File: config.mk
export PLATFORM = asap7
export DESIGN_NAME = cdb_arbiter
export DESIGN_NICKNAME = d
export VERILOG_FILES = /design/src/rtl/cdb_arbiter.sv
export SDC_FILE = /design/constraint.sdc
export NUM_CORES = 1
export LEC_CHECK = 0
export ABC_AREA = 1
export BUFFER_PORTS_ARGS = -buffer_cell BUFx2_ASAP7_75t_R
export CORE_ASPECT_RATIO = 0.8
export CORE_MARGIN = 0.75
export CORE_UTILIZATION = 50
export CORNER = TC
export DETAILED_ROUTE_END_ITERATION = 10
export PLACE_DENSITY = 0.76
export SLEW_MARGIN = 20
export SYNTH_ARGS = -nofsm -noshare
export SYNTH_HDL_FRONTEND = slang
export SYNTH_SLANG_ARGS = --single-unit
File: constraint.sdc
# times in ps, capacitances in fF
create_clock -name clock -period 538 [get_ports clock]
set_clock_uncertainty 15 [all_clocks]
set_input_delay 53.8 -clock clock [delete_from_list [all_inputs] [get_ports clock]]
set_output_delay 53.8 -clock clock [all_outputs]
set_load 1 [all_outputs]
File: src/rtl/cdb_arbiter.sv
// Common data bus arbiter: rotating round-robin grant of up to N_CDB
// completing FU results, broadcast from a register one cycle later.
module cdb_arbiter #(
    parameter int N_REQ    = 4,
    parameter int N_CDB    = 2,
    parameter int TAG_BITS = 6,
    parameter int XLEN     = 32,
    localparam int PW      = (N_REQ > 1) ? $clog2(N_REQ) : 1,
    localparam int CW      = $clog2(N_CDB) + 1
) (
    input  logic                               clock,
    input  logic                               reset,
    input  logic [N_REQ-1:0]                   req_valid,
    input  logic [N_REQ-1:0][TAG_BITS-1:0]     req_tag,
    input  logic [N_REQ-1:0][XLEN-1:0]         req_data,
    output logic [N_REQ-1:0]                   req_grant,
    input  logic                               cdb_stall,
    input  logic                               flush,
    output logic [N_CDB-1:0]                   cdb_valid,
    output logic [N_CDB-1:0][TAG_BITS-1:0]     cdb_tag,
    output logic [N_CDB-1:0][XLEN-1:0]         cdb_data,
    output logic [CW-1:0]                      grant_count,
    output logic [PW-1:0]                      rr_ptr
);

    logic [N_REQ-1:0] eligible;
    logic [PW:0]      scan;
    logic [PW-1:0]    idx;
    logic [PW-1:0]    last_idx;
    logic [PW-1:0]    ptr_next;
    logic [CW-1:0]    cnt;
    logic [N_CDB-1:0] slot_hit;
    logic [PW-1:0]    slot_sel [N_CDB];

    always_comb begin
        for (int i = 0; i < N_REQ; i++) begin
            eligible[i] = req_valid[i] && (req_tag[i] != '0);
        end
    end

    // Scan from rr_ptr with explicit wrap so non-power-of-two N_REQ works.
    always_comb begin
        req_grant = '0;
        cnt       = '0;
        scan      = '0;
        idx       = '0;
        last_idx  = rr_ptr;
        slot_hit  = '0;
        for (int k = 0; k < N_CDB; k++) begin
            slot_sel[k] = '0;
        end
        if (!reset && !flush && !cdb_stall) begin
            for (int j = 0; j < N_REQ; j++) begin
                scan = {1'b0, rr_ptr} + (PW+1)'(j);
                if (scan >= (PW+1)'(N_REQ)) begin
                    scan = scan - (PW+1)'(N_REQ);
                end
                idx = scan[PW-1:0];
                if (eligible[idx] && cnt < CW'(N_CDB)) begin
                    req_grant[idx] = 1'b1;
                    for (int k = 0; k < N_CDB; k++) begin
                        if (cnt == CW'(k)) begin
                            slot_hit[k] = 1'b1;
                            slot_sel[k] = idx;
                        end
                    end
                    last_idx = idx;
                    cnt      = cnt + CW'(1);
                end
            end
        end
    end

    assign grant_count = cnt;

    always_comb begin
        if (last_idx == PW'(N_REQ - 1)) begin
            ptr_next = '0;
        end else begin
            ptr_next = last_idx + PW'(1);
        end
    end

    always_ff @(posedge clock) begin
        if (reset || flush) begin
            cdb_valid <= '0;
            cdb_tag   <= '0;
            cdb_data  <= '0;
            rr_ptr    <= '0;
        end else if (!cdb_stall) begin
            // Empty slots are zeroed so each broadcast lasts one cycle.
            for (int k = 0; k < N_CDB; k++) begin
                cdb_valid[k] <= slot_hit[k];
                cdb_tag[k]   <= slot_hit[k] ? req_tag[slot_sel[k]] : '0;
                cdb_data[k]  <= slot_hit[k] ? req_data[slot_sel[k]] : '0;
            end
            if (cnt != '0) begin
                rr_ptr <= ptr_next;
            end
        end
    end

endmodule

File: asap7_excerpts/config.mk
# From asap7/config.mk (excerpt)
# A value set with ?= is a default, which the design's own settings replace.
export DONT_USE_CELLS          = *x1p*_ASAP7* *xp*_ASAP7*
export DONT_USE_CELLS          += SDF* ICG*
export IO_PLACER_H             ?= M4
export IO_PLACER_V             ?= M5
export MIN_ROUTING_LAYER       ?= M2
export MIN_CLK_ROUTING_LAYER   ?= M4
export MAX_ROUTING_LAYER       ?= M7
File: asap7_excerpts/tech.lef
# From asap7/lef/asap7_tech_1x_201209.lef (excerpt)
LAYER M1
  TYPE ROUTING ;
  DIRECTION VERTICAL ;
  PITCH 0.036 ;
  WIDTH 0.018 ;
END M1
LAYER M2
  TYPE ROUTING ;
  DIRECTION HORIZONTAL ;
  WIDTH 0.018 ;
  PITCH 0.045 0.036 ;
END M2
LAYER M3
  TYPE ROUTING ;
  DIRECTION VERTICAL ;
  PITCH 0.036 ;
  WIDTH 0.018 ;
END M3
LAYER M4
  TYPE ROUTING ;
  DIRECTION HORIZONTAL ;
  PITCH 0.048 ;
  WIDTH 0.024 ;
END M4
LAYER M5
  TYPE ROUTING ;
  DIRECTION VERTICAL ;
  PITCH 0.048 ;
  WIDTH 0.024 ;
END M5
LAYER M6
  TYPE ROUTING ;
  DIRECTION HORIZONTAL ;
  PITCH 0.064 ;
  WIDTH 0.032 ;
END M6
LAYER M7
  TYPE ROUTING ;
  DIRECTION VERTICAL ;
  PITCH 0.064 ;
  WIDTH 0.032 ;
  TYPE ROUTING ;
  DIRECTION VERTICAL ;
END M7
# From asap7/lef/asap7sc7p5t_28_R_1x_220121a.lef (excerpt)
SITE asap7sc7p5t
  CLASS CORE ;
  SIZE 0.054 BY 0.270 ;
END asap7sc7p5t
File: asap7_excerpts/setRC.tcl
# From asap7/setRC.tcl (excerpt)
# kohm/um and fF/um, for estimates until the routed wires are extracted.
set_layer_rc -layer M2 -resistance 4.62311E-02 -capacitance 1.84542E-01
set_layer_rc -layer M3 -resistance 3.63251E-02 -capacitance 1.53955E-01
set_layer_rc -layer M4 -resistance 2.03083E-02 -capacitance 1.89434E-01
set_layer_rc -layer M5 -resistance 1.93005E-02 -capacitance 1.71593E-01
set_layer_rc -layer M6 -resistance 1.18619E-02 -capacitance 1.76146E-01
set_layer_rc -layer M7 -resistance 1.25311E-02 -capacitance 1.47030E-01
set_wire_rc -signal -resistance 3.23151E-02 -capacitance 1.73323E-01
set_wire_rc -clock -resistance 5.13971E-02 -capacitance 1.44549E-01
File: asap7_excerpts/cells.lib
/* An excerpt, not the whole library; the values are those that the flow read. It holds, for a
   selection of cell families, the type with the most instances after synthesis of the first run.
   Some cells of the worst setup path after synthesis of the first run are included. Some of that
   path's arcs have their delay table, with only the index points near the path's slews and loads.
   Further tables are examples, with their first few index points only. All files have the units and
   conditions of the first. Everything else is left out. */
/* asap7/lib/NLDM/asap7sc7p5t_AO_RVT_TT_nldm_211120.lib.gz */
library (asap7sc7p5t_AO_RVT_TT_nldm_211120) {
  delay_model : table_lookup;
  capacitive_load_unit (1,ff);
  leakage_power_unit : "1pW";
  time_unit : "1ps";
  voltage_unit : "1V";
  nom_temperature : 25;
  nom_voltage : 0.7;
  operating_conditions (PVT_0P7V_25C) {
    process : 1;
    temperature : 25;
    voltage : 0.7;
  }
  lu_table_template (delay_template_7x7_x1) {
    variable_1 : input_net_transition;
    variable_2 : total_output_net_capacitance;
  }
  cell (AOI21x1_ASAP7_75t_R) {
    area : 0.11664;
    leakage_power () {
      value : 126.959;
    }
    pin (Y) {
      direction : output;
      function : "(!A1 * !B) + (!A2 * !B)";
      max_capacitance : 23.04;
      timing () {
        related_pin : "A2";
        timing_sense : negative_unate;
        timing_type : combinational;
        cell_rise (delay_template_7x7_x1) {
          index_1 ("5, 10, 20, 40");
          index_2 ("0.36, 0.72, 1.44");
          values ( \
            "8.81627, 10.2534, 13.0825", \
            "10.205, 11.6247, 14.4887", \
            "12.4691, 14.1163, 17.1697", \
            "15.6743, 17.6764, 21.3561" \
          );
        }
      }
    }
    pin (A1) {
      direction : input;
      capacitance : 1.11252;
    }
    pin (A2) {
      direction : input;
      capacitance : 0.963289;
    }
    pin (B) {
      direction : input;
      capacitance : 1.13437;
    }
  }
}
/* asap7/lib/NLDM/asap7sc7p5t_INVBUF_RVT_TT_nldm_220122.lib.gz */
library (asap7sc7p5t_INVBUF_RVT_TT_nldm_211120) {
  lu_table_template (delay_template_7x7_x1) {
    variable_1 : input_net_transition;
    variable_2 : total_output_net_capacitance;
  }
  cell (BUFx3_ASAP7_75t_R) {
    area : 0.08748;
    pin (Y) {
      direction : output;
      function : "A";
      max_capacitance : 92.16;
      timing () {
        related_pin : "A";
        timing_sense : positive_unate;
        timing_type : combinational;
        cell_fall (delay_template_7x7_x1) {
          index_1 ("20, 40, 80, 160");
          index_2 ("5.76, 11.52, 23.04");
          values ( \
            "27.9728, 34.4761, 47.1618", \
            "34.4179, 41.1153, 53.6814", \
            "43.3931, 50.3196, 63.009", \
            "55.7983, 62.9923, 75.8811" \
          );
        }
      }
    }
    pin (A) {
      direction : input;
      capacitance : 0.62959;
    }
  }
  cell (INVx1_ASAP7_75t_R) {
    area : 0.04374;
    leakage_power () {
      value : 51.1588;
    }
    pin (Y) {
      direction : output;
      function : "!A";
      max_capacitance : 46.08;
      timing () {
        related_pin : "A";
        timing_sense : negative_unate;
        timing_type : combinational;
        cell_fall (delay_template_7x7_x1) {
          index_1 ("10, 20, 40");
          index_2 ("0.72, 1.44, 2.88");
          values ( \
            "7.71302, 10.1596, 14.8368", \
            "10.1061, 13.3743, 18.4017", \
            "13.269, 17.8226, 24.5832" \
          );
        }
      }
    }
    pin (A) {
      direction : input;
      capacitance : 0.619928;
    }
  }
}
/* asap7/lib/NLDM/asap7sc7p5t_OA_RVT_TT_nldm_211120.lib.gz */
library (asap7sc7p5t_OA_RVT_TT_nldm_211120) {
  lu_table_template (delay_template_7x7_x1) {
    variable_1 : input_net_transition;
    variable_2 : total_output_net_capacitance;
  }
  power_lut_template (power_template_7x7_x1) {
    variable_1 : input_transition_time;
    variable_2 : total_output_net_capacitance;
  }
  cell (OAI21x1_ASAP7_75t_R) {
    area : 0.11664;
    leakage_power () {
      value : 140.085;
    }
    pin (Y) {
      direction : output;
      function : "(!A1 * !A2) + (!B)";
      max_capacitance : 46.08;
      timing () {
        related_pin : "A1";
        timing_sense : negative_unate;
        timing_type : combinational;
        cell_rise (delay_template_7x7_x1) {
          index_1 ("20, 40");
          index_2 ("0.72, 1.44, 2.88, 5.76");
          values ( \
            "14.9952, 18.023, 23.7343, 34.8714", \
            "19.4931, 23.4895, 30.292, 41.7025" \
          );
        }
      }
      internal_power () {
        related_pin : "B";
        when : "(!A1 * A2)";
        rise_power (power_template_7x7_x1) {
          index_1 ("5, 10");
          index_2 ("0.72, 1.44");
          values ( \
            "0.340016, 0.343668", \
            "0.330112, 0.336726" \
          );
        }
      }
    }
    pin (A1) {
      direction : input;
      capacitance : 1.1124;
    }
    pin (A2) {
      direction : input;
      capacitance : 0.952497;
    }
    pin (B) {
      direction : input;
      capacitance : 1.25069;
    }
  }
}
/* asap7/lib/NLDM/asap7sc7p5t_SEQ_RVT_TT_nldm_220123.lib */
library (asap7sc7p5t_SEQ_RVT_TT_nldm_220123) {
  lu_table_template (delay_template_7x7) {
    variable_1 : input_net_transition;
    variable_2 : total_output_net_capacitance;
  }
  cell (DFFHQNx1_ASAP7_75t_R) {
    area : 0.2916;
    pin (QN) {
      direction : output;
      function : "IQN";
      max_capacitance : 46.08;
      timing () {
        related_pin : "CLK";
        timing_sense : non_unate;
        timing_type : rising_edge;
        cell_fall (delay_template_7x7) {
          index_1 ("5, 10");
          index_2 ("1.44, 2.88, 5.76");
          values ( \
            "50.6291, 58.9449, 71.3712", \
            "52.3665, 60.6831, 73.1098" \
          );
        }
      }
    }
    pin (CLK) {
      direction : input;
      capacitance : 0.474736;
    }
    pin (D) {
      direction : input;
      capacitance : 0.558822;
    }
    ff (IQN,IQNN) {
      clocked_on : "CLK";
      next_state : "!D";
    }
  }
}
/* asap7/lib/NLDM/asap7sc7p5t_SIMPLE_RVT_TT_nldm_211120.lib.gz */
library (asap7sc7p5t_SIMPLE_RVT_TT_nldm_211120) {
  lu_table_template (delay_template_7x7_x1) {
    variable_1 : input_net_transition;
    variable_2 : total_output_net_capacitance;
  }
  cell (NAND3x1_ASAP7_75t_R) {
    area : 0.16038;
    leakage_power () {
      value : 116.986;
    }
    pin (Y) {
      direction : output;
      function : "(!A) + (!B) + (!C)";
      max_capacitance : 46.08;
      timing () {
        related_pin : "A";
        timing_sense : negative_unate;
        timing_type : combinational;
        cell_fall (delay_template_7x7_x1) {
          index_1 ("40, 80");
          index_2 ("0.72, 1.44, 2.88");
          values ( \
            "13.0771, 16.8545, 22.8364", \
            "15.7842, 20.8201, 29.0211" \
          );
        }
      }
    }
    pin (A) {
      direction : input;
      capacitance : 1.29358;
    }
    pin (B) {
      direction : input;
      capacitance : 1.26033;
    }
    pin (C) {
      direction : input;
      capacitance : 1.208;
    }
  }
  cell (NOR2x1_ASAP7_75t_R) {
    area : 0.08748;
    leakage_power () {
      value : 82.0628;
    }
    pin (Y) {
      direction : output;
      function : "(!A * !B)";
      max_capacitance : 46.08;
    }
    pin (A) {
      direction : input;
      capacitance : 1.00136;
    }
    pin (B) {
      direction : input;
      capacitance : 1.01718;
    }
  }
  cell (NOR2x2_ASAP7_75t_R) {
    area : 0.1458;
    pin (Y) {
      direction : output;
      function : "(!A * !B)";
      max_capacitance : 92.16;
      timing () {
        related_pin : "B";
        timing_sense : negative_unate;
        timing_type : combinational;
        cell_rise (delay_template_7x7_x1) {
          index_1 ("20, 40, 80");
          index_2 ("1.44, 2.88, 5.76");
          values ( \
            "12.4282, 16.01, 21.7877", \
            "15.8227, 20.4957, 27.949", \
            "20.1114, 26.5314, 36.6688" \
          );
        }
      }
    }
    pin (A) {
      direction : input;
      capacitance : 1.93079;
    }
    pin (B) {
      direction : input;
      capacitance : 2.05083;
    }
  }
}
After elaboration in Yosys (flattened, before gate mapping):

Index checks and enable logic that the tools add are counted.

* register bits after elaboration: 80

* mux-type cells: 80
* reductions and logical operators: 26
* $lt $le $gt $ge: 17
* equal/unequal tests: 4
* $add $sub $neg: 11
* bitwise logic cells: 4

Operators with widths (number)
* $bmux 32 s2: 2
* $mux 32: 4
* $mux 2: 32
* $mux 4: 12
* $bmux 6 s2: 2
* $mux 6: 4
* $reduce_bool 6->1: 4
* $lt 2x3->1 const B: 6
* $mux 1: 16
* $logic_and 1x1->1: 13
* $or 4x4->4: 3
* $ge 3x3->1 const B: 3
* $add 2x1->2 const B: 4
* $bmux 1 s2: 4
* $demux 1 s2: 4
* $ge 2x1->1 const B: 4
* $sub 2x1->2 const B: 4
* $add 2x2->3 const B: 2
* $eq 2x1->1 const B: 3
* $logic_not 2->1: 3
* $lt 2x2->1 const B: 3
* $add 2x1->3 const B: 1
* $ge 2x3->1 const B: 1
* $logic_not 1->1: 3
* 5 further kinds: 5

Longest topological paths before layout:

Gate-level depths: netlist of the first run.

* depth after elaboration: 23
* mapped depth: 18
* gate-level depth less buffers: 14

Least setup slack after synthesis of the first run:

No wires, ideal clock.

* path type: reg-to-reg
* from: register rr_ptr[0]
* to: register cdb_data[46] (netlist bit)
* required time: 501.7 ps
* path buffers: 4
* path slack: 106.8 ps
* arrival: 394.9 ps
* library setup time: 21.3 ps
* stages on the path, launching flop included: 16
* clock period less this slack: 431.2 ps
* path through: DFFHQNx1 -> BUFx3 -> BUFx3 -> NAND2x1 -> NAND2x1 -> NOR2x2 -> INVx1 -> OAI21x1 -> OAI21x1 -> OAI21x1 -> BUFx6f -> BUFx3 -> NAND3x1 -> AOI21x1 -> NOR2x1 -> OAI21x1

* cells in the longest elaborated chain, start to end: 22
* elaborated cells on any way between the ends: 61
* classes of those cells: 9 x add/sub; 7 x order compare; 3 x eq/ne; 39 x mux; 3 x reduce/logical

RTL lines
* start, declared: line 23 `output logic [PW-1:0] rr_ptr`
* start signal, assigned: line 98 `rr_ptr <= ptr_next;`
* $ge 2x3->1 / $sub 2x1->2 (equally long branches): line 55, 56
* $mux 2: line 55 `if (scan >= (PW+1)'(N_REQ)) begin`
* $mux 2: line 52 `if (!reset && !flush && !cdb_stall) begin`
* $bmux 1 s2: line 59 `if (eligible[idx] && cnt < CW'(N_CDB)) begin`
* $mux 1 (implied by the code): line 59
* $mux 1: line 59
* $mux 2: line 52
* $lt 2x2->1: line 59
* [6 not listed]
* $mux 2: line 52
* $lt 2x2->1 / $eq 2x1->1 (equally long branches): line 59, 62
* $logic_and 1x1->1 / $mux 2 (equally long branches): line 59, 62
* $mux 4: line 59
* $mux 4: line 52
* $bmux 32 s2: line 95 `cdb_data[k] <= slot_hit[k] ? req_data[slot_sel[k]] : '0;`
* $mux 32 (implied by the code): line 95
* $mux 32 (*): line 95
* end signal, assigned by index: line 95
* end, declared: line 21 `output logic [N_CDB-1:0][XLEN-1:0] cdb_data,`

Every way passes the cells marked *; elsewhere a longest branch is shown, timed or not. The select of a mux whose other input is x is not followed.
A chain may end at the register's enable or synchronous reset.

Final worst setup path of the first run:

* from: register rr_ptr[0]
* to: register cdb_tag[9] (netlist bit)

* cells in the longest elaborated chain, start to end: 22
* elaborated cells on any way between the ends: 61
* classes of those cells: 9 x add/sub; 7 x order compare; 3 x eq/ne; 39 x mux; 3 x reduce/logical

RTL lines
* $ge 2x3->1 / $sub 2x1->2 (equally long branches): line 55, 56
* $mux 2: line 55
* $mux 2: line 52
* $bmux 1 s2: line 59
* $mux 1 (implied by the code): line 59
* $mux 1: line 59
* $mux 2: line 52
* $lt 2x2->1: line 59
* [6 not listed]
* $mux 2: line 52
* $lt 2x2->1 / $eq 2x1->1 (equally long branches): line 59, 62
* $logic_and 1x1->1 / $mux 2 (equally long branches): line 59, 62
* $mux 4: line 59
* $mux 4: line 52
* $bmux 6 s2: line 94 `cdb_tag[k] <= slot_hit[k] ? req_tag[slot_sel[k]] : '0;`
* $mux 6 (implied by the code): line 94
* $mux 6 (*): line 94
* end signal, assigned by index: line 94
* end, declared: line 20 `output logic [N_CDB-1:0][TAG_BITS-1:0] cdb_tag,`

Marked as above.

The excerpt's cells in the synthesized netlist of the first run:

Cells by type
* OAI21x1: number 249, area 29.043 µm²
* AOI21x1: number 178, area 20.762 µm²
* NAND3x1: number 165, area 26.463 µm²
* NOR2x1: number 107, area 9.360 µm²
* INVx1: number 91, area 3.980 µm²
* DFFHQNx1: number 80, area 23.328 µm²
* BUFx3: number 38, area 3.324 µm²
* NOR2x2: number 7, area 1.021 µm²
* types not in the excerpt (22): number 205, area 19.144 µm²
* total: number 1120, area 136.425 µm²

Cell delays on the worst setup path before layout of the first run:

No wires, ideal clock.

* path type: reg-to-reg
* clock arrival at the launching flip-flop: 0.0 ps

Arcs
* DFFHQNx1: arc CLK->QN, transitions rise->fall, input slew 0.0 ps, output load 4.33 fF, arc delay 63.5 ps
* BUFx3: arc A->Y, transitions fall->fall, input slew 44.1 ps, output load 10.73 fF, arc delay 41.1 ps
* BUFx3: arc A->Y, transitions fall->fall, input slew 28.9 ps, output load 7.90 fF, arc delay 33.3 ps
* NAND2x1: arc A->Y, transitions fall->rise, input slew 22.4 ps, output load 0.99 fF, arc delay 17.6 ps
* NAND2x1: arc B->Y, transitions rise->fall, input slew 18.4 ps, output load 2.61 fF, arc delay 16.4 ps
* NOR2x2: arc B->Y, transitions fall->rise, input slew 21.1 ps, output load 4.00 fF, arc delay 18.6 ps
* INVx1: arc A->Y, transitions rise->fall, input slew 24.3 ps, output load 2.35 fF, arc delay 17.7 ps
* OAI21x1: arc B->Y, transitions fall->rise, input slew 20.9 ps, output load 4.02 fF, arc delay 18.5 ps
* OAI21x1: arc B->Y, transitions rise->fall, input slew 45.3 ps, output load 2.10 fF, arc delay 22.9 ps
* OAI21x1: arc A1->Y, transitions fall->rise, input slew 26.3 ps, output load 2.80 fF, arc delay 25.5 ps
* BUFx6f: arc A->Y, transitions rise->rise, input slew 34.3 ps, output load 10.65 fF, arc delay 29.4 ps
* BUFx3: arc A->Y, transitions rise->rise, input slew 20.4 ps, output load 12.92 fF, arc delay 36.7 ps
* NAND3x1: arc A->Y, transitions rise->fall, input slew 41.7 ps, output load 0.96 fF, arc delay 14.5 ps
* AOI21x1: arc A2->Y, transitions fall->rise, input slew 18.4 ps, output load 1.02 fF, arc delay 15.0 ps
* NOR2x1: arc B->Y, transitions rise->fall, input slew 18.2 ps, output load 0.95 fF, arc delay 12.2 ps
* OAI21x1: arc A2->Y, transitions fall->rise, input slew 14.6 ps, output load 0.56 fF, arc delay 12.2 ps

* arrival: 394.9 ps
* required time: 501.7 ps
* path slack: 106.8 ps

==> flow_metrics.py, run 1 <==
metrics = {
    "run_status": {
        "status": "complete, no violations",
    },
    "sta": {
        "setup_viol": 0,
        "whs_ps": 6.21,
        "maxSlewHeadroom": 0.136,
        "period_share": 0.992,
        "clock.fmax_mhz": 1870,
        "grt_setup_unrepaired": "no",
        "fin_crit_ps": 534,
        "final-hold-violation-count": 0,
        "tightest_slew_ps": 277,
        "setup_tns_ps": 0,
        "maxSlewViolCount": 0,
    },
    "clock_network": {
        "cts_buffer_depth": 2,
        "h-tree-depth": 3,
        "root_buffer": "BUFx4",
        "clk_latency_ps": 67,
        "cts_tree": "done",
        "postCtsSetupBuffers": 0,
        "cts_sinks": 80,
        "cts-buffers-inserted": 9,
        "clkTransAtPathRegs_ps": 30,
    },
    "routing": {
        "first_pass_iters": 4,
        "vias": 11300,
        "wirelength_mm": 3.55,
        "drt_first_iter_violations": 114,
        "ant_nets": 0,
        "post-route-drc-count": 0,
        "vias_per_cell": 8.00,
        "wl_per_cell_um": 2.51,
    },
    "logic_synthesis": {
        "synth-async-reset-ratio": 0,
        "synth_area_um2": 136,
        "syn_area_per_cell_um2": 0.122,
        "synth-seq-cells": 80,
        "yosysSeqAreaShare": 0.171,
        "yosysWarnings": 1,
        "synthCells": 1120,
        "ys.flop_type": "DFFHQNx1",
        "synth_cell_type_count": 30,
        "synth.net_count": 1280,
    },
    "finish": {
        "area_growth_pct": 13.2,
        "n_antenna_cell": 0,
        "drive_gt1_frac": 0.251,
        "multi_input_area_um2": 98.7,
        "fill_cells": 1476,
        "final_net_count": 1461,
        "utilization": 0.575,
        "seqCellArea_um2": 23.4,
        "final_cell_mix": "OAI21x1 (249), BUFx2 (246), AOI21x1 (178)",
        "layout.cells.most_common": "OAI21x1",
    },
    "worst_setup_path": {
        "r2r_start": "rr_ptr[0]$_SDFFE_PP0P_",
        "reg2reg_to": "cdb_tag[9]$_SDFFE_PP0N_",
        "crit_fanout": 76,
        "worstRegToRegCells": 14,
        "start_kind": "flip-flop",
        "worst-endpoint-required_ps": 578,
        "crit_path_end_kind": "flip-flop",
        "r2r_slack_ps": 4,
        "arrival_ps": 574,
        "path_class": "flip-flop to flip-flop",
    },
    "power_and_ir_drop": {
        "power_uw": 578,
        "p_per_area_mw_per_mm2": 3740,
        "vdd_drop_max_uv": 2370,
        "p_leak_nw": 125,
    },
    "grt": {
        "grt_pass1_wl_mm": 5.45,
        "grt_pass1_vias": 10200,
        "grt-ovfl-total": 0,
        "track_usage": 0.132,
        "grt_max_degree": 77,
    },
    "hold_path": {
        "min_from": "req_data[13]",
        "worstHoldEndpoint": "cdb_data[45]$_SDFFE_PP0N_",
        "hold_class": "primary input to flip-flop",
        "hold_path_depth": 5,
    },
    "floorplan": {
        "die_h_um": 16.3,
        "start_util": 0.508,
        "rows": 54,
        "die_x_um": 20.0,
        "io_pins": 246,
        "coreArea_um2": 268,
        "dieArea_um2": 325,
    },
    "run": {
        "drv_cap": 0,
    },
    "placement": {
        "gp_congestion": 0.597,
        "dp_hpwl_mm": 2.56,
        "port_buffers": 245,
    },
}
[flip-flops by register name, indices dropped and copies added, names as in the netlist]
register,count
cdb_data,64
cdb_tag,12
cdb_valid,2
rr_ptr,2
[power by group]
group          leakage [nW]  internal (mW)  switching, mW
registers              17.8          0.184        0.00223
clock network          2.89         0.0740         0.0715
logic                   104         0.0732          0.172
total                   125          0.332          0.246
[metal layers]
metal / global-route usage / routed length, µm
M4: 0.0439 / 454
M6: 0 / 0
M5: 0.0297 / 126
M3: 0.251 / 1630
M2: 0.315 / 1340
M7: 0 / 0
[critical path, stage by stage, from the launching register on]
cell      delay, ps
DFFHQNx2         78
INVx3            23
BUFx3            39
NAND3x1          34
AOI21x1          22
NOR2x2           29
NOR2x1           31
NOR2x1           23
INVx1            14
AOI21x1          16
BUFx10           35
OAI21x1          30
AOI21x1          18
NOR2x1           22
OAI21x1          15
[area by class of cell]
cell class                 count  area share
inverter                      99      0.0299
multi-input combinational    834       0.639
sequential                    80       0.151
timing repair buffer         277       0.144
tap                          108      0.0204
clock inverter                 1     0.00208
clock buffer                  15      0.0134
[synth_stat cells (2+ instances only)]
| master | count | area, µm² |
|---|---|---|
| AND2x2 | 3 | 0.262 |
| AO21x1 | 11 | 0.962 |
| AO31x2 | 2 | 0.467 |
| AOI21x1 | 178 | 20.8 |
| BUFx2 | 44 | 3.21 |
| BUFx3 | 38 | 3.32 |
| BUFx4 | 2 | 0.204 |
| BUFx4f | 10 | 1.17 |
| BUFx6f | 12 | 1.75 |
| DFFHQNx1 | 80 | 23.3 |
| INVx1 | 91 | 3.98 |
| INVx2 | 4 | 0.233 |
| INVx3 | 2 | 0.146 |
| NAND2x1 | 87 | 7.61 |
| NAND2x2 | 3 | 0.437 |
| NAND3x1 | 165 | 26.5 |
| NOR2x1 | 107 | 9.36 |
| NOR2x2 | 7 | 1.02 |
| OA21x2 | 7 | 0.714 |
| OAI21x1 | 249 | 29.0 |
| OR3x1 | 9 | 0.787 |
[logic make-up after synthesis]
| kind of cell | count (synthesis) | synth area share |
|---|---|---|
| AOI/OAI and AO/OA | 448 | 0.382 |
| DFF | 80 | 0.171 |
| and+or+nand+nor | 385 | 0.341 |
| xor gates and xnor gates | 1 | 0.00118 |
| buffers and inverters | 206 | 0.105 |
[per-stage QoR]
stage               instance area, µm²  worst slack (ps)  instances
finish                             154              4.46       1414
global route                       154              5.74       1414
CTS                                154              16.4       1414
detailed placement                 152              25.5       1398
global placement                   152              33.9       1398
floorplan                          136               107       1120
[worst max-delay path by stage]
stage / slack [ps] / end / cells past startpoint / startpoint
finish: 4 / cdb_tag[9]$_SDFFE_PP0N_ / 14 / rr_ptr[0]$_SDFFE_PP0P_
detailed placement: 25 / cdb_data[19]$_SDFFE_PP0N_ / 14 / rr_ptr[1]$_SDFFE_PP0P_
floorplan: 107 / cdb_data[46]$_SDFFE_PP0N_ / 15 / rr_ptr[0]$_SDFFE_PP0P_
CTS: 16 / req_grant[2] / 12 / rr_ptr[0]$_SDFFE_PP0P_
global route: 6 / cdb_tag[9]$_SDFFE_PP0N_ / 14 / rr_ptr[0]$_SDFFE_PP0P_
global placement: 34 / cdb_data[26]$_SDFFE_PP0N_ / 14 / rr_ptr[1]$_SDFFE_PP0P_
[what timing repair did]
action	4_1_cts	5_1_grt
hold buffers	0	0
resized for setup	0	2
setup endpoints to repair	0	24
No activity file was read; power rests on OpenSTA's default activity.
==> inputs of run 2 (changes only) <==
--- a/config.mk
+++ b/config.mk
@@ -9,10 +9,9 @@
 export BUFFER_PORTS_ARGS = -buffer_cell BUFx2_ASAP7_75t_R
 export CORE_ASPECT_RATIO = 0.8
 export CORE_MARGIN = 0.75
-export CORE_UTILIZATION = 50
+export CORE_UTILIZATION = 31
 export CORNER = TC
 export DETAILED_ROUTE_END_ITERATION = 10
-export PLACE_DENSITY = 0.76
 export SLEW_MARGIN = 20
 export SYNTH_ARGS = -nofsm -noshare
 export SYNTH_HDL_FRONTEND = slang
==> run 2 against run 1 <==
  * Setup slack better by 19 ps
  * Die area grew 56%
  * Combinational power is 2% higher
  * Largest power group unchanged
==> flow_metrics.py, run 2 (same netlist as run 1, synthesis figures left out) <==
metrics = {
    "power_and_ir_drop": {
        "p_seq_frac": 0.321,
        "vdd_drop_max_uv": 2100,
        "swShare": 0.431,
        "power_switching_uw": 252,
        "p_per_area_mw_per_mm2": 3750,
        "comb_power_share": 0.431,
        "intPower_uw": 332,
        "clockPowerShare": 0.248,
        "p_leak_nw": 126,
    },
    "floorplan": {
        "dieArea_um2": 506,
        "coreArea_um2": 437,
        "start_util": 0.312,
        "die_x_um": 25.0,
        "die_h_um": 20.3,
        "io_pins": 246,
        "rows": 69,
    },
    "sta": {
        "final-hold-violation-count": 0,
        "fin_crit_ps": 514,
        "grt_setup_unrepaired": "no",
        "maxSlewHeadroom": 0.318,
        "period_share": 0.956,
        "clock.fmax_mhz": 1940,
        "setup_viol": 0,
        "fin_ws_ps": 23.8,
        "tightest_slew_ps": 218,
        "setup_tns_ps": 0,
        "maxSlewViolCount": 0,
    },
    "finish": {
        "drive_gt1_frac": 0.252,
        "final_net_count": 1461,
        "multi_input_area_um2": 99.1,
        "seqCellArea_um2": 23.3,
        "layout.cells.most_common": "OAI21x1",
        "largest_registers": "cdb_data: 64 flops, cdb_tag: 12 flops",
        "regMostFlops": "cdb_data",
        "fill_cells": 2179,
        "area_growth_pct": 14.4,
        "final_cell_mix": "OAI21x1 (249), BUFx2 (246), AOI21x1 (178)",
        "largest_reg_flops": 64,
        "final_cells": 1442,
        "n_antenna_cell": 0,
    },
    "worst_setup_path": {
        "crit_start": "rr_ptr[0]$_SDFFE_PP0P_",
        "arrival_ps": 542,
        "worst-endpoint-required_ps": 566,
        "crit_path_end_kind": "flip-flop",
        "start_kind": "flip-flop",
        "crit_fanout": 76,
        "r2r_start": "rr_ptr[0]$_SDFFE_PP0P_",
        "path_class": "flip-flop to flip-flop",
    },
    "routing": {
        "vias_per_cell": 7.78,
        "vias": 11200,
        "drt_first_iter_violations": 192,
        "ant_nets": 0,
        "wirelength_mm": 4.09,
        "post-route-drc-count": 0,
        "first_pass_iters": 4,
        "wl_per_cell_um": 2.84,
    },
    "clock_network": {
        "postCtsSetupBuffers": 0,
        "clk_latency_ps": 59,
        "root_buffer": "BUFx8",
        "holdBufCountCts": 0,
        "cts_resized": 0,
        "cts-buffers-inserted": 9,
        "cts_buffer_depth": 2,
        "h-tree-depth": 3,
        "cts_sinks": 80,
        "cts_tree": "done",
        "clkTransAtPathRegs_ps": 20,
    },
    "placement": {
        "placed_cells": 1428,
        "place_ws_ps": 44.8,
        "gp_congestion": 0.591,
        "dp_hpwl_mm": 2.95,
        "port_buffers": 245,
    },
    "hold_path": {
        "hold_class": "primary input to flip-flop",
        "min_from": "req_data[11]",
    },
    "grt": {
        "track_usage": 0.0985,
        "grt_pass1_wl_mm": 6.05,
        "grt_pass1_vias": 10300,
        "grt-ovfl-total": 0,
        "grt_max_degree": 77,
    },
    "run_status": {
        "status": "complete, no violations",
    },
    "run": {
        "drv_cap": 0,
    },
}
-- run 2: critical path, cell delays in order, from the launching register on --
cell	delay [ps]
DFFHQNx1	79
INVx3	17
BUFx3	40
AOI21x1	24
OAI21x1	17
NAND2x2	29
INVx2	28
NAND2x1	24
NAND2x1	13
OAI21x1	30
BUFx24	46
OAI21x1	24
AOI21x1	17
NOR2x1	19
OAI21x1	14
-- run 2: power by group through the flow --
stage          logic (mW)  registers, mW  clock network, mW
3_3_place_gp        0.250          0.194                  0
3_5_place_dp        0.251          0.194                  0
4_1_cts             0.252          0.188              0.147
6_report            0.252          0.188              0.145
2_1_floorplan       0.191          0.194                  0
5_1_grt             0.263          0.188              0.154
-- run 2: layer usage --
layer  wire [µm]  global-route usage  vias up
M7             0                   0        -
M6             0                   0        0
M5           161              0.0259        2
M4           465              0.0394      161
M3          1840               0.183      733
M2          1620               0.233     6174
M1             -                   -     4144
-- run 2: layout make-up --
class,count,share of cell area
clock inverter,2,0.00112
multi-input combinational,834,0.635
inverter,99,0.0296
tap,138,0.0258
sequential,80,0.150
timing repair buffer,277,0.146
clock buffer,12,0.0126
-- run 2: worst paths after layout --
path                                                  end  slack, ps  cells past startpoint
worst min register to register    cdb_tag[3]$_SDFFE_PP0N_         50                      2
worst max register to register  cdb_data[17]$_SDFFE_PP0N_         24                     14
worst min-delay path            cdb_data[43]$_SDFFE_PP0N_         19                      5
worst max-delay path            cdb_data[17]$_SDFFE_PP0N_         24                     14
-- run 2: stage by stage --
stage                     instance area (µm²)  power (mW)  hold WS (ps)   util
after floorplan                           136       0.385          48.4      -
after global placement                    153       0.444          50.5  0.351
after detailed placement                  153       0.445          50.7  0.351
after CTS                                 156       0.587          16.4  0.356
after global routing                      156       0.604          15.5  0.357
final                                     156       0.584          18.7  0.357
